**config.mk**
```make
export PLATFORM = ihp-sg13g2
export DESIGN_NAME = uart_rx_flat
export DESIGN_NICKNAME = d
export VERILOG_FILES = /design/src/rtl/uart_pkg.sv /design/src/rtl/uart_rx_if.sv /design/src/rtl/uart_rx_sync.sv /design/src/rtl/uart_rx.sv /design/src/flat_wrapper.sv
export SDC_FILE = /design/constraint.sdc
export NUM_CORES = 1
export LEC_CHECK = 0
export BUFFER_PORTS_ARGS = -buffer_cell sg13g2_buf_4
export CAP_MARGIN = 20
export CELL_PAD_IN_SITES_DETAIL_PLACEMENT = 1
export CELL_PAD_IN_SITES_GLOBAL_PLACEMENT = 2
export CORE_MARGIN = 20
export CORE_UTILIZATION = 30
export DETAILED_ROUTE_END_ITERATION = 8
export PLACE_DENSITY = 0.61
export SETUP_SLACK_MARGIN = 0.2
export SYNTH_ARGS = -nofsm -noshare
export SYNTH_HDL_FRONTEND = slang
export SYNTH_SLANG_ARGS = --single-unit
```
**constraint.sdc**
```tcl
create_clock -name CLK -period 4.2 [get_ports CLK]
set_input_delay 0.42 -clock CLK [delete_from_list [all_inputs] [get_ports CLK]]
set_output_delay 0.42 -clock CLK [all_outputs]
set_load 0.02 [all_outputs]
```
**src/rtl/uart_pkg.sv**
```systemverilog
// Shared UART types and widths, common to the receiver and the board transmitter.
package uart_pkg;

   localparam int UART_DATA_BITS = 8;
   localparam int UART_BIT_TMR_W = 24;

   typedef enum logic [2:0] {
      IDLE,
      START,
      DATA,
      STOP,
      BREAK
   } uart_rx_state_t;

endpackage

```
**src/rtl/uart_rx_if.sv**
```systemverilog
// Signal bundle for uart_rx; the master side drives the line and baud divisor.
interface uart_rx_if;

   // DATA_VALID and FRAME_ERROR are single-cycle strobes with no back-pressure:
   // the consumer must take DATA in the cycle DATA_VALID is high.
   logic [uart_pkg::UART_BIT_TMR_W-1:0] BIT_TMR_MAX;
   logic                                UART_RX;
   logic [uart_pkg::UART_DATA_BITS-1:0] DATA;
   logic                                DATA_VALID;
   logic                                FRAME_ERROR;
   logic                                BUSY;
   uart_pkg::uart_rx_state_t            dbg_state;

   modport master (
      output BIT_TMR_MAX, UART_RX,
      input  DATA, DATA_VALID, FRAME_ERROR, BUSY, dbg_state
   );

   modport slave (
      input  BIT_TMR_MAX, UART_RX,
      output DATA, DATA_VALID, FRAME_ERROR, BUSY, dbg_state
   );

endinterface

```
**src/rtl/uart_rx_sync.sv**
```systemverilog
// Two-flop synchroniser for the raw RX pin, plus an optional 2-of-3 majority
// filter on the synchronised line when UART_RX_MAJORITY_EN is defined.
module uart_rx_sync (
   input  logic clk,
   input  logic rst,
   input  logic rx_i,
   output logic rx_s,
   output logic bit_smp_src
);

   logic s1_q, s1_d;
   logic s2_q, s2_d;

   always_comb begin
      s1_d = rx_i;
      s2_d = s1_q;
   end

   always_ff @(posedge clk) begin
      if (rst) begin
         s1_q <= 1'b1;
         s2_q <= 1'b1;
      end else begin
         s1_q <= s1_d;
         s2_q <= s2_d;
      end
   end

   assign rx_s = s2_q;

`ifdef UART_RX_MAJORITY_EN
   // hist_q[0] tracks rx_s, [1] and [2] are rx_s one and two cycles earlier.
   logic [2:0] hist_q, hist_d;

   always_comb begin
      hist_d = {hist_q[1:0], s1_q};
   end

   always_ff @(posedge clk) begin
      if (rst) hist_q <= 3'b111;
      else     hist_q <= hist_d;
   end

   assign bit_smp_src = (hist_q[0] & hist_q[1]) | (hist_q[0] & hist_q[2]) |
                        (hist_q[1] & hist_q[2]);
`else
   assign bit_smp_src = s2_q;
`endif

endmodule

```
**src/rtl/uart_rx.sv**
```systemverilog
// 8N1 UART receiver: start detect, mid-bit sampling, byte strobe and framing error.
// UART_RX_MAJORITY_EN selects majority-filtered bit samples (see uart_rx_sync).
module uart_rx
   import uart_pkg::*;
(
   input  logic     CLK,
   input  logic     RESET,
   uart_rx_if.slave rx
);

   logic rx_s;
   logic bit_smp;

   uart_rx_sync u_sync (
      .clk         (CLK),
      .rst         (RESET),
      .rx_i        (rx.UART_RX),
      .rx_s        (rx_s),
      .bit_smp_src (bit_smp)
   );

   uart_rx_state_t                state_q, state_d;
   logic [UART_BIT_TMR_W-1:0]     tmr_q, tmr_d;
   logic [UART_BIT_TMR_W-1:0]     tmr_max_q, tmr_max_d;
   logic [UART_BIT_TMR_W-1:0]     half;
   logic [3:0]                    bits_q, bits_d;
   logic [UART_DATA_BITS-1:0]     shift_q, shift_d;
   logic [UART_DATA_BITS-1:0]     data_q, data_d;
   logic                          dv_q, dv_d;
   logic                          fe_q, fe_d;
   logic                          busy_q, busy_d;

   assign half = tmr_max_q >> 1;

   always_ff @(posedge CLK) begin
      if (RESET) state_q <= IDLE;
      else       state_q <= state_d;
   end

   always_comb begin
      state_d   = state_q;
      tmr_d     = tmr_q;
      tmr_max_d = tmr_max_q;
      bits_d    = bits_q;
      shift_d   = shift_q;
      data_d    = data_q;
      dv_d      = 1'b0;
      fe_d      = 1'b0;
      case (state_q)
         IDLE: begin
            tmr_d = '0;
            if (!rx_s) begin
               tmr_max_d = rx.BIT_TMR_MAX;
               state_d   = START;
            end
         end
         START: begin
            if (tmr_q == half) begin
               tmr_d = '0;
               if (bit_smp) begin
                  state_d = IDLE;
               end else begin
                  bits_d  = 4'(UART_DATA_BITS);
                  state_d = DATA;
               end
            end else begin
               tmr_d = tmr_q + 1'b1;
            end
         end
         DATA: begin
            if (tmr_q == tmr_max_q) begin
               shift_d = {bit_smp, shift_q[UART_DATA_BITS-1:1]};
               bits_d  = bits_q - 1'b1;
               tmr_d   = '0;
               if (bits_q == 4'd1) state_d = STOP;
            end else begin
               tmr_d = tmr_q + 1'b1;
            end
         end
         STOP: begin
            if (tmr_q == tmr_max_q) begin
               tmr_d = '0;
               if (bit_smp) begin
                  data_d  = shift_q;
                  dv_d    = 1'b1;
                  state_d = IDLE;
               end else begin
                  fe_d    = 1'b1;
                  state_d = BREAK;
               end
            end else begin
               tmr_d = tmr_q + 1'b1;
            end
         end
         BREAK: begin
            // Hold off re-arming until the line is released after a break.
            tmr_d = '0;
            if (rx_s) state_d = IDLE;
         end
         default: begin
            tmr_d   = '0;
            state_d = IDLE;
         end
      endcase
      busy_d = (state_d != IDLE);
   end

   always_ff @(posedge CLK) begin
      if (RESET) begin
         tmr_q     <= '0;
         tmr_max_q <= '0;
         bits_q    <= '0;
         shift_q   <= '0;
         data_q    <= '0;
         dv_q      <= 1'b0;
         fe_q      <= 1'b0;
         busy_q    <= 1'b0;
      end else begin
         tmr_q     <= tmr_d;
         tmr_max_q <= tmr_max_d;
         bits_q    <= bits_d;
         shift_q   <= shift_d;
         data_q    <= data_d;
         dv_q      <= dv_d;
         fe_q      <= fe_d;
         busy_q    <= busy_d;
      end
   end

   assign rx.DATA        = data_q;
   assign rx.DATA_VALID  = dv_q;
   assign rx.FRAME_ERROR = fe_q;
   assign rx.BUSY        = busy_q;
   assign rx.dbg_state   = state_q;

endmodule
```
**src/flat_wrapper.sv**
```systemverilog
// flat-port wrapper written by rule: the top's interface ports become plain ports
module uart_rx_flat import uart_pkg::*;
  (CLK, RESET, rx_BIT_TMR_MAX, rx_UART_RX, rx_DATA, rx_DATA_VALID, rx_FRAME_ERROR, rx_BUSY, rx_dbg_state);
  uart_rx_if rx_i ();
  input  logic CLK;
  input  logic RESET;
  input wire logic [$bits(rx_i.BIT_TMR_MAX)-1:0] rx_BIT_TMR_MAX;
  input wire logic [$bits(rx_i.UART_RX)-1:0] rx_UART_RX;
  output wire logic [$bits(rx_i.DATA)-1:0] rx_DATA;
  output wire logic [$bits(rx_i.DATA_VALID)-1:0] rx_DATA_VALID;
  output wire logic [$bits(rx_i.FRAME_ERROR)-1:0] rx_FRAME_ERROR;
  output wire logic [$bits(rx_i.BUSY)-1:0] rx_BUSY;
  output wire logic [$bits(rx_i.dbg_state)-1:0] rx_dbg_state;
  assign rx_i.BIT_TMR_MAX = rx_BIT_TMR_MAX;
  assign rx_i.UART_RX = rx_UART_RX;
  assign rx_DATA = rx_i.DATA;
  assign rx_DATA_VALID = rx_i.DATA_VALID;
  assign rx_FRAME_ERROR = rx_i.FRAME_ERROR;
  assign rx_BUSY = rx_i.BUSY;
  assign rx_dbg_state = rx_i.dbg_state;
  uart_rx u_core (.CLK(CLK), .RESET(RESET), .rx(rx_i));
endmodule
```
### After elaboration in Yosys (flattened, before gate mapping)

Cells that the tools add are included.

| storage, ports and cells | value |
|---|---|
| register bits | 76 |
| input bits | 27 |
| output and inout bits | 14 |

| cells by class | value |
|---|---|
| add/sub/neg operators | 2 |
| equal/unequal tests | 10 |
| muxes and demuxes | 18 |
| bitwise gates (word level) | 3 |
| reductions and logical operators | 9 |

Operators by type and width:

| kind | number |
|---|---|
| two-way mux 24 bit | 2 |
| case mux 24 bit (2 select lines) | 1 |
| adder 24 x 1 -> 24 bit (second input constant) | 1 |
| == test 24 x 23 -> 1 bit | 1 |
| == test 24 bit | 1 |
| two-way mux 3 bit | 7 |
| case mux 3 bit (5 select lines) | 1 |
| two-way mux 4 bit | 3 |
| case mux 4 bit (2 select lines) | 1 |
| == test 3 x 2 -> 1 bit (second input constant) | 2 |
| == test 4 x 1 -> 1 bit (second input constant) | 1 |
| inequality test 2 x 1 -> 1 bit (second input constant) | 2 |
| AND reduction 2 bit | 2 |
| AND reduction 4 bit | 1 |
| subtractor 4 x 1 -> 4 bit (second input constant) | 1 |
| == test 3 x 1 -> 1 bit (second input constant) | 1 |
| == test 3 bit (second input constant) | 1 |
| logical NOT 3 bit | 1 |
| inverter 1 bit | 3 |
| AND reduction 3 bit | 1 |
| nonzero test 3 bit | 1 |
| OR reduction 3 bit | 1 |
| two-way mux 1 bit | 2 |
| two-way mux 2 bit | 1 |
| other kinds (3) | 3 |

### Longest topological paths before layout

Gate-level depths: netlist (run 1).

| depth | value |
|---|---|
| depth after elaboration | 5 |
| mapped depth | 10 |
| depth with buffers taken out | 6 |

### Modules after synthesis

From an unflattened synthesis (run 1), not the netlist that was laid out.

| second synthesis, totals | value |
|---|---|
| cells, all modules | 436 |
| area, all modules | 7489.8 µm² |

By module, submodules not included:

| module | instances | cells an instance | area an instance (µm²) | seq. area each (µm²) |
|---|---|---|---|---|
| uart_rx | 1 | 430 | 7359.2 | 3625.2 |
| uart_rx_sync | 1 | 6 | 130.6 | 98.0 |

### Least setup slack after synthesis (run 1)

No wires, ideal clock.

| path | value |
|---|---|
| path kind | register to register |
| start | register u_core.tmr_q[5] |
| end | register u_core.shift_q[4] |
| setup time | 117 ps |
| data arrival time | 1270 ps |
| required time | 4083 ps |
| slack | 2813 ps |
| cell stages (with the launch flop) | 10 |
| period minus slack after synthesis | 1387 ps |
| cells stage by stage | dfrbpq_1 buf_16 xor2_1 nor4_1 nand4_1 buf_4 nor4_2 buf_8 mux2_1 and2_1 |

| between the ends | value |
|---|---|
| longest elaborated chain between the ends | 2 |

RTL lines:

| element | line | source |
|---|---|---|
| start, declared | uart_rx.sv:23 | `logic [UART_BIT_TMR_W-1:0] tmr_q, tmr_d;` |
| start signal, assigned | uart_rx.sv:119 | `tmr_q <= tmr_d;` |
| == test 24 bit | uart_rx.sv:71 | `if (tmr_q == tmr_max_q) begin` |
| AND reduction 2 bit (no line) | -- |  |
| end signal, assigned | uart_rx.sv:122 | `shift_q <= shift_d;` |
| end, declared | uart_rx.sv:27 | `logic [UART_DATA_BITS-1:0] shift_q, shift_d;` |

Every way passes these cells.
A chain may end at the register's enable or synchronous reset.

### Worst setup path in the final report (run 1)

| path | value |
|---|---|
| start | register u_core.tmr_q[5] |
| end | register u_core.tmr_q[6] |

| between the ends | value |
|---|---|
| longest elaborated chain between the ends | 3 |
| elaborated cells on any way between the ends | 6 |
| classes of those cells | 1 x add/sub; 2 x eq/ne; 3 x mux |

RTL lines:

| element | line | source |
|---|---|---|
| adder 24 x 1 -> 24 bit (tied with other cells) | uart_rx.sv:67, uart_rx.sv:77, uart_rx.sv:92 |  |
| two-way mux 24 bit, on equally long branches | uart_rx.sv:58, uart_rx.sv:71, uart_rx.sv:81 |  |
| case mux 24 bit (2 select lines) * | uart_rx.sv:49 | `case (state_q)` |

Every way passes the cells marked *; elsewhere a longest branch is shown, timed or not.

==> impl_metrics.csv, run 1 <==
group,metric,value,unit
die,std_cell_rows,41,
power_and_ir_drop,powerDensity,210.5,nW/µm²
cells_and_area,final_cells,548,
clock_network,postCtsSetupBuffers,0,
sta,fmax,453.9,MHz
status,violations,"max-fanout violations",
critical_path,critPathRequiredTime,4.38,ns
route,drt-metal2-wl,7.000,mm
route,first_iter_violations,106,
place,dp_hpwl,10.99,mm
cells_and_area,layout.nets,573,
die,die_h,198.7,µm
logic_synthesis,ys_ff_latch,76,
route,detail_route.wl_per_cell,25.10,µm
place,gp_congestion,0.5095,
die,start_util,30.78,%
critical_path,reg2reg_slack,2.00,ns
route,wl_metal4,141,µm
logic_synthesis,avgSynthCellArea,17.66,µm²
grt,grt_pass1_vias,3348,
sta,setup_violations,0,
route,drc,0,
sta,worst_slew_pin_slew,0.5063,ns
critical_path,cp.arrival,2.38,ns
die,die_area,39490,µm²
status,outcome,"finished with violations",
sta,timing.hold.ws,0.2813,ns
clock_network,cts_hold_buf,0,
logic_synthesis,yosysUniqueCellTypes,33,
clock_network,cts_tree,"done",
die,die_x,198.7,µm
grt,grt_pass1_wl,22.00,mm
flow_run,maxCapViolCount,0,
clock_network,path_clk_slew,0.03,ns
logic_synthesis,synth_area_leaders,"dfrbpq_1, xor2_1, nand2_1",
cells_and_area,drive_above_1_share,12.23,%
power_and_ir_drop,peakVddDrop,0.004003,V
critical_path,cp_max_fo,8,
clock_network,root_buffer,"buf_8",
sta,min_period,2.203,ns
sta,grt_setup_unrepaired,"false",
route,dr.pass1.iters,4,
clock_network,numCtsBuffers,17,
place,port_buffers,40,
logic_synthesis,synth_top_cell_area_share,49.27,%
sta,final.setup.tns,0,ns
route,wl_metal3,6.610,mm
grt,grt_overflow,0,
logic_synthesis,synth_top_cell_by_area,"dfrbpq_1",
critical_path,cp-end-kind,"flop",
grt,metal4_usage,0,%
die,tapCellCount,0,
cells_and_area,insertedDiodeCount,0,
route,vias,2898,
route,via_per_inst,5.288,
grt,track_usage,5.032,%
clock_network,cts_resized,0,
route,ant_nets,0,
grt,grt_busiest_layer,"Metal2",
hold_path,hold_path_class,"flop to flop",
cells_and_area,utilization,36.83,%
critical_path,crit_path_start_kind,"flop",
grt,grt_use_metal2,11.76,%
clock_network,clk_latency,0.31,ns
sta,slew_headroom,79.81,%
sta,drv_slew,0,
cells_and_area,fillers,1717,
logic_synthesis,syn_area,7557,µm²
cells_and_area,area_growth,19.64,%
logic_synthesis,ys_seq_area_share,49.27,%
logic_synthesis,synth_cells,428,
power_and_ir_drop,p_leak,973.1,nW
place,dp.cells,527,
grt,grt_antenna_before_repair,0,
logic_synthesis,yosysWarnings,1,
sta,fin_crit_sh,52.46,%
clock_network,htree_levels,4,
sta,hold_viol,0,
grt,metal3_usage,8.690,%
clock_network,ctsLongestPathBuffers,2,
sta,clock-skew-final,0.01548,ns
critical_path,critPathKind,"flop to flop",
die,core-area,24550,µm²
die,ios,41,
sta,fanout_violations,1,
clock_network,cts.sinks,76,
grt,grt_max_degree,17,
route,routed_wirelength,13.75,mm
[critical path, stage by stage, from the launching register on]
cell      delay (ns)
dfrbpq_1        0.23
xor2_1          0.12
nor4_1          0.21
nand4_1         0.49
o21ai_1         0.19
a21o_1          0.23
buf_1           0.19
buf_1           0.18
buf_1           0.17
nor2_1          0.06
[routing by layer]
metal	vias to the layer above	share of wire (%)
Metal1	1619	-
Metal2	1264	51
Metal3	15	48
Metal4	0	1.0
Metal5	-	0
[cell usage in the layout, fill, tap and decap left out]
| cell | n |
|---|---|
| nand3b_1 | 2 |
| nand2_2 | 1 |
| inv_1 | 14 |
| and3_1 | 3 |
| buf_16 | 16 |
| nand2b_1 | 8 |
| nor2_1 | 35 |
| a21o_1 | 3 |
| o21ai_1 | 9 |
| nand2_1 | 71 |
| or3_2 | 1 |
| or2_1 | 5 |
| nor2_2 | 1 |
| tiehi | 76 |
| nand4_1 | 8 |
| or4_1 | 2 |
| nand3_1 | 10 |
| or3_1 | 1 |
| nor4_2 | 6 |
| xnor2_1 | 14 |
| buf_1 | 19 |
| a21oi_1 | 34 |
| xor2_1 | 58 |
| nor4_1 | 11 |
| and2_1 | 11 |
| nor3_1 | 2 |
| buf_4 | 40 |
| or2_2 | 1 |
| dfrbpq_1 | 76 |
| buf_8 | 1 |
| mux2_1 | 9 |
[cell type report]
| cell class | instances | area (µm²) | area share [%] |
|---|---|---|---|
| sequential | 76 | 3723 | 41.18 |
| multi-input combinational | 306 | 3222 | 35.64 |
| clock buffer | 17 | 749.3 | 8.288 |
| timing repair buffer | 59 | 718.5 | 7.947 |
| tie | 76 | 551.6 | 6.101 |
| inverter | 10 | 54.43 | 0.6020 |
| clock inverter | 4 | 21.77 | 0.2408 |
[registers in the layout (all words and copies together) (netlist names)]
name                       flops
u_core.u_sync.s1_q             1
u_core.rx.BUSY                 1
u_core.rx.FRAME_ERROR          1
u_core.rx.DATA_VALID           1
u_core.tmr_max_q              24
u_core.shift_q                 8
u_core.rx.DATA                 8
u_core.tmr_q                  24
u_core.rx.dbg_state            3
u_core.u_sync.bit_smp_src      1
u_core.bits_q                  4
[stage by stage]
step           power (W)  setup WS, ns  instance area (µm²)
2_1_floorplan   0.001060         2.813                 8101
3_5_place_dp    0.001087         1.969                 8270
6_report        0.001903         1.997                 9041
4_1_cts         0.001922         1.962                 9041
3_3_place_gp    0.001087         2.051                 8270
5_1_grt         0.001963         1.745                 9041
[Yosys cell counts]
cell type,instances
nand2_1,71
nor2_2,1
buf_8,7
buf_1,10
o21ai_1,9
a21o_1,3
nand2_2,1
or4_1,2
or2_1,5
or3_2,1
nand4_1,8
inv_1,10
nand2b_1,8
and3_1,3
nand3_1,10
a21oi_1,34
nor4_2,6
tiehi,1
nand3b_1,2
and2_1,11
xnor2_1,14
xor2_1,58
dlygate4sd2_1,1
buf_4,13
nor4_1,11
nor2_1,35
buf_2,2
buf_16,2
or2_2,1
or3_1,1
mux2_1,9
nor3_1,2
dfrbpq_1,76
[worst paths after layout]
| check | cells past startpoint | start | endpoint |
|---|---|---|---|
| max | 9 | u_core.tmr_q[5] | u_core.tmr_q[6] |
| min | 1 | u_core.u_sync.s1_q | u_core.u_sync.bit_smp_src |
| max reg2reg | 9 | u_core.tmr_q[5] | u_core.tmr_q[6] |
| min reg2reg | 1 | u_core.u_sync.s1_q | u_core.u_sync.bit_smp_src |
[cell families (layout without fill, tap and decap cells)]
kind of cell | Yosys count | count (layout) | synth area share [%]
AND/OR/NAND/NOR | 179 | 179 | 20.98
flip-flops | 76 | 76 | 49.27
XOR/XNOR | 72 | 72 | 13.83
AO/OA/AOI/OAI | 46 | 46 | 5.666
buffers and inverters | 45 | 90 | 7.995
multiplexers | 9 | 9 | 2.161
other | 1 | 76 | 0.09604
[report_power, final]
| part | switching, W | total (W) | internal (W) |
|---|---|---|---|
| Clock | 0.000251 | 0.000824 | 0.000573 |
| Combinational | 0.0000461 | 0.0000790 | 0.0000328 |
| Sequential | 0.00000784 | 0.00100 | 0.000992 |
Note: power is estimated with default switching activity, not from simulation.
==> inputs of run 2 (changes only) <==
--- a/config.mk
+++ b/config.mk
@@ -12,7 +12,7 @@
 export CORE_MARGIN = 20
 export CORE_UTILIZATION = 30
 export DETAILED_ROUTE_END_ITERATION = 8
-export PLACE_DENSITY = 0.61
+export PLACE_DENSITY = 0.63
 export SETUP_SLACK_MARGIN = 0.2
 export SYNTH_ARGS = -nofsm -noshare
 export SYNTH_HDL_FRONTEND = slang
==> constraint.sdc (replaced) <==
create_clock -name CLK -period 1.9 [get_ports CLK]
set_input_delay 0.19 -clock CLK [delete_from_list [all_inputs] [get_ports CLK]]
set_output_delay 0.19 -clock CLK [all_outputs]
set_load 0.02 [all_outputs]
==> impl_metrics.csv, run 2 (synthesis results as in run 1) <==
group,metric,value,unit
status,outcome,"finished with violations",
status,violations,"max-fanout violations",
sta,grt_setup_unrepaired,"false",
cells_and_area,drive_above_1_share,13.82,%
critical_path,worstPathCellList,"xor2_1, nor4_2, nand4_1, buf_2, or4_1, buf_2, mux2_1, and2_1",
route,vias,2925,
grt,grt_pass1_wl,21.91,mm
critical_path,rr_worst_depth,8,
clock_network,clk_latency,0.30,ns
die,tapCellCount,0,
power_and_ir_drop,swShare,15.68,%
route,first_iter_violations,79,
route,dr.pass1.iters,4,
die,core-area,24550,µm²
route,ant_nets,0,
critical_path,critPathBufInv,2,
clock_network,ctsLongestPathBuffers,2,
cells_and_area,layout.nets,582,
sta,fmax,630.5,MHz
clock_network,cts_tree,"done",
clock_network,path_clk_slew,0.03,ns
power_and_ir_drop,p_comb_share,4.3,%
sta,slew_headroom,86.81,%
cells_and_area,final_cell_mix,"dfrbpq_1, tiehi, nand2_1",
power_and_ir_drop,p_sw,0.0006574,W
clock_network,cts.sinks,76,
hold_path,hold_path_startpoint,"rx_BIT_TMR_MAX[21]",
power_and_ir_drop,powerDensity,458.1,nW/µm²
route,detail_route.wl_per_cell,24.73,µm
critical_path,critPathMostFrequentCell,"buf_2",
power_and_ir_drop,peakVddDrop,0.01175,V
hold_path,hold_depth,3,
sta,clock-skew-final,0.005431,ns
route,routed_wirelength,13.77,mm
clock_network,root_buffer,"buf_8",
critical_path,crit_path_start_kind,"flop",
sta,final.setup.tns,0,ns
cells_and_area,biggestRegsByFlops,"u_core.tmr_max_q: 24 flops, u_core.tmr_q: 24 flops",
grt,metal4_usage,0,%
die,die_h,198.7,µm
clock_network,htree_levels,4,
power_and_ir_drop,sequentialPowerShare,52.7,%
die,die_area,39490,µm²
critical_path,rr_startpoint,"u_core.tmr_q[2]",
sta,setup_violations,0,
grt,grt_busiest_layer,"Metal2",
route,drc,0,
sta,fin_crit_sh,83.47,%
cells_and_area,area_growth,21.13,%
hold_path,hold_end,"u_core.tmr_max_q[21]",
die,start_util,30.78,%
critical_path,cpPeakStageDelay,0.25,ns
die,std_cell_rows,41,
critical_path,critPathSlowestCell,"dfrbpq_1",
place,port_buffers,40,
sta,worst_slew_pin_slew,0.3308,ns
place,gp_congestion,0.5123,
clock_network,cts_hold_buf,0,
critical_path,critPathRequiredTime,2.08,ns
sta,fanout_violations,1,
place,dp_hpwl,11.09,mm
power_and_ir_drop,clockPowerShare,43.0,%
die,die_x,198.7,µm
sta,hold_viol,0,
grt,metal3_usage,8.795,%
route,via_per_inst,5.251,
critical_path,critPathKind,"flop to flop",
power_and_ir_drop,p_leak,962.7,nW
grt,grt_max_degree,17,
sta,min_period,1.586,ns
power_and_ir_drop,internal_power,0.003535,W
grt,grt_use_metal2,11.45,%
die,ios,41,
grt,grt_pass1_vias,3332,
critical_path,cp-end-kind,"flop",
power_and_ir_drop,fin_total_pwr,0.004194,W
critical_path,cp_max_fo,8,
critical_path,critPathTopFamily,"simple AND/OR/NAND/NOR gates",
sta,drv_slew,0,
critical_path,cp.arrival,1.77,ns
hold_path,hold_path_class,"input pin to flop",
critical_path,r2r-end,"u_core.rx.DATA[3]",
cells_and_area,insertedDiodeCount,0,
grt,grt_antenna_before_repair,0,
clock_network,numCtsBuffers,17,
flow_run,maxCapViolCount,0,
grt,grt_overflow,0,
grt,track_usage,4.994,%
critical_path,reg2reg_slack,0.31,ns
[run 2: stage by stage]
stage	hold WS, ns	util [%]	worst slack [ns]	area (µm²)	std cells
global route	0.04628	37.29	0.2074	9154	557
detailed placement	0.2712	34.04	0.1735	8357	535
finish	0.06550	37.29	0.3140	9154	557
floorplan	0.2665	-	0.5129	8101	503
global placement	0.2713	34.04	0.1883	8357	535
CTS	0.04324	37.23	0.2028	9139	557
[run 2: final cells by class]
class                      count  area (µm²)
inverter                      10       54.43
multi-input combinational    306        3235
timing repair buffer          68       818.3
sequential                    76        3723
fill                        1728       15400
clock inverter                 4       21.77
clock buffer                  17       749.3
tie                           76       551.6
[run 2: routing by layer]
layer | wire (µm) | part of all wire, %
Metal5 | 0 | 0
Metal4 | 52 | 0.38
Metal3 | 6679 | 48
Metal2 | 7041 | 51
[run 2: power by group through the flow]
stage,Sequential [W],Combinational [W],Clock (W)
6_report,0.00221,0.000182,0.00180
5_1_grt,0.00221,0.000204,0.00192
4_1_cts,0.00221,0.000180,0.00186
3_5_place_dp,0.00223,0.000179,0
3_3_place_gp,0.00223,0.000178,0
2_1_floorplan,0.00222,0.000119,0
[run 2: worst register-to-register path: stages, from the launching register on]
cell      delay (ns)
dfrbpq_1        0.25
xor2_1          0.13
nor4_2          0.18
nand4_1         0.15
buf_2           0.15
or4_1           0.24
buf_2           0.15
mux2_1          0.15
and2_1          0.08
[run 2: repair_timing]
action | CTS | global route
gates resized for setup | 1 | 3
setup endpoints to repair | 8 | 36
pin swaps | 1 | 0
setup buffers | 1 | 0
[run 2: worst max path at each step]
| stage | from | end | depth (start not counted) | slack, ns |
|---|---|---|---|---|
| 2_1_floorplan | u_core.tmr_q[5] | u_core.shift_q[4] | 9 | 0.51 |
| 3_3_place_gp | u_core.tmr_q[1] | u_core.rx.DATA[0] | 8 | 0.19 |
| 3_5_place_dp | u_core.tmr_q[2] | u_core.rx.DATA[0] | 8 | 0.17 |
| 4_1_cts | u_core.tmr_q[17] | u_core.tmr_q[2] | 7 | 0.20 |
| 5_1_grt | u_core.tmr_q[17] | u_core.rx.DATA[0] | 7 | 0.21 |
| 6_report | u_core.tmr_q[2] | u_core.rx.DATA[3] | 8 | 0.31 |
==> inputs of run 3 (changes only) <==
==> constraint.sdc (replaced) <==
create_clock -name CLK -period 1.3 [get_ports CLK]
set_input_delay 0.13 -clock CLK [delete_from_list [all_inputs] [get_ports CLK]]
set_output_delay 0.13 -clock CLK [all_outputs]
set_load 0.02 [all_outputs]
==> impl_metrics.csv, run 3 (synthesis results as in run 1) <==
group,metric,value,unit
sta,fanout_violations,1,
place,dp.cells,611,
cells_and_area,layout.nets,695,
die,tapCellCount,0,
clock_network,root_buffer,"buf_8",
sta,worst_slew_pin_slew,0.2219,ns
critical_path,crit_path_start_kind,"flop",
power_and_ir_drop,fin_total_pwr,0.006420,W
cells_and_area,area_growth,42.02,%
power_and_ir_drop,peakVddDrop,0.009022,V
clock_network,numCtsBuffers,17,
die,start_util,30.78,%
grt,track_usage,5.511,%
place,gp_congestion,0.5054,
sta,setup_violations,50,
sta,clock-skew-final,0.004680,ns
place,port_buffers,40,
route,first_iter_violations,91,
die,core-area,24550,µm²
grt,grt_antenna_before_repair,0,
clock_network,cts.sinks,76,
grt,grt_overflow,0,
grt,grt_pass1_wl,24.14,mm
critical_path,worstPathCellList,"xor2_1, nor4_2, buf_2, nand4_1, buf_2, buf_8, or4_1, buf_8, mux2_1, and2_1",
die,ios,41,
critical_path,critPathTopFamily,"simple AND/OR/NAND/NOR gates",
cells_and_area,final_cells,681,
route,routed_wirelength,15.70,mm
critical_path,cp.depth,10,
critical_path,critPathSlowestCell,"dfrbpq_2",
status,violations,"max-fanout violations, negative setup slack",
clock_network,clk_latency,0.30,ns
sta,slew_headroom,91.15,%
clock_network,path_clk_slew,0.03,ns
route,drt-metal2-wl,8.335,mm
critical_path,cp_max_fo,8,
die,die_x,198.7,µm
status,outcome,"finished with violations",
die,std_cell_rows,41,
die,die_h,198.7,µm
sta,drv_slew,0,
cells_and_area,utilization,43.72,%
power_and_ir_drop,p_leak,878.0,nW
critical_path,cp.arrival,1.67,ns
route,drc,0,
cells_and_area,insertedDiodeCount,0,
sta,fmax,671.6,MHz
place,dp_hpwl,12.60,mm
cells_and_area,biggestRegsByFlops,"u_core.tmr_max_q: 24 flops, u_core.tmr_q: 24 flops",
sta,worst_slack,-0.1890,ns
route,ant_nets,0,
sta,timing.hold.ws,0.01297,ns
cells_and_area,final_common_cell,"buf_1",
grt,grt_pass1_vias,3755,
hold_path,hold_depth,3,
route,dr.pass1.iters,4,
critical_path,cp-end-kind,"flop",
cells_and_area,final_cell_mix,"buf_1, tiehi, dfrbpq_1",
sta,grt_setup_unrepaired,"true",
clock_network,htree_levels,4,
route,wl_metal3,7.324,mm
cells_and_area,fillers,1690,
critical_path,critPathBufInv,4,
route,vias,3321,
hold_path,hold_path_class,"input pin to flop",
flow_run,maxCapViolCount,0,
clock_network,ctsLongestPathBuffers,2,
critical_path,cpPeakStageDelay,0.19,ns
route,via_per_inst,4.877,
route,detail_route.wl_per_cell,23.06,µm
critical_path,critPathKind,"flop to flop",
die,die_area,39490,µm²
grt,grt_max_degree,17,
clock_network,cts_tree,"done",
sta,fin_crit_sh,114.5,%
critical_path,critPathRequiredTime,1.48,ns
route,wl_metal4,44,µm
sta,hold_viol,0,
power_and_ir_drop,powerDensity,598.2,nW/µm²
sta,min_period,1.489,ns
critical_path,rr_worst_depth,10,
cells_and_area,drive_above_1_share,25.70,%
[run 3: changes by cell type in the layout (fill, tap and decap cells not counted), sizes merged]
cell	change
buf	+110
dlygate4sd3	+14
[run 3: path summary, 6_finish.rpt]
| check | slack (ns) | to | start |
|---|---|---|---|
| max | -0.19 | u_core.rx.DATA[6] | u_core.tmr_max_q[7] |
| min | 0.01 | u_core.tmr_max_q[7] | rx_BIT_TMR_MAX[7] |
| max reg2reg | -0.19 | u_core.rx.DATA[6] | u_core.tmr_max_q[7] |
| min reg2reg | 0.28 | u_core.u_sync.bit_smp_src | u_core.u_sync.s1_q |
[run 3: worst register-to-register path, delay by kind of cell (launching register included)]
kind          cells  stage delay, ns
simple gates      4            0.53
buf+inv           4            0.41
mux               1            0.13
xor+xnor          1            0.11
flops             1            0.19
[run 3: timing repair]
item                       4_1_cts  5_1_grt
gates resized for setup         52       22
hold buffers                    10        4
pin swaps                       25        9
hold endpoints to repair        10        4
setup buffers                   14       10
setup endpoints to repair       73       70
[run 3: per-layer routing]
| metal | share of wire, % | up-vias | track usage (%) |
|---|---|---|---|
| Metal2 | 53 | 1429 | 12.90 |
| Metal1 | - | 1880 | - |
| Metal3 | 47 | 12 | 9.497 |
| Metal5 | 0 | - | 0 |
| Metal4 | 0.28 | 0 | 0 |
[run 3: metrics by stage]
stage	area (µm²)	setup TNS [ns]	worst slack, ns
4_1_cts	10500	-8.662	-0.2095
3_3_place_gp	9076	-15.32	-0.4133
2_1_floorplan	8308	-0.1987	-0.02664
5_1_grt	10730	-11.94	-0.2700
3_5_place_dp	9076	-16.52	-0.4647
6_report	10730	-7.186	-0.1890
[run 3: area by class of cell]
class	instances	area, µm²	area share, %
sequential	76	3749	34.93
multi-input combinational	306	3455	32.19
clock inverter	4	21.77	0.2029
clock buffer	28	829.2	7.726
inverter	10	56.25	0.5241
timing repair buffer	181	2070	19.29
tie	76	551.6	5.139
[run 3: where the power goes]
group	internal (W)	switching [W]
Clock	0.00194	0.000824
Sequential	0.00321	0.0000181
Combinational	0.000226	0.000200
Total	0.00538	0.00104
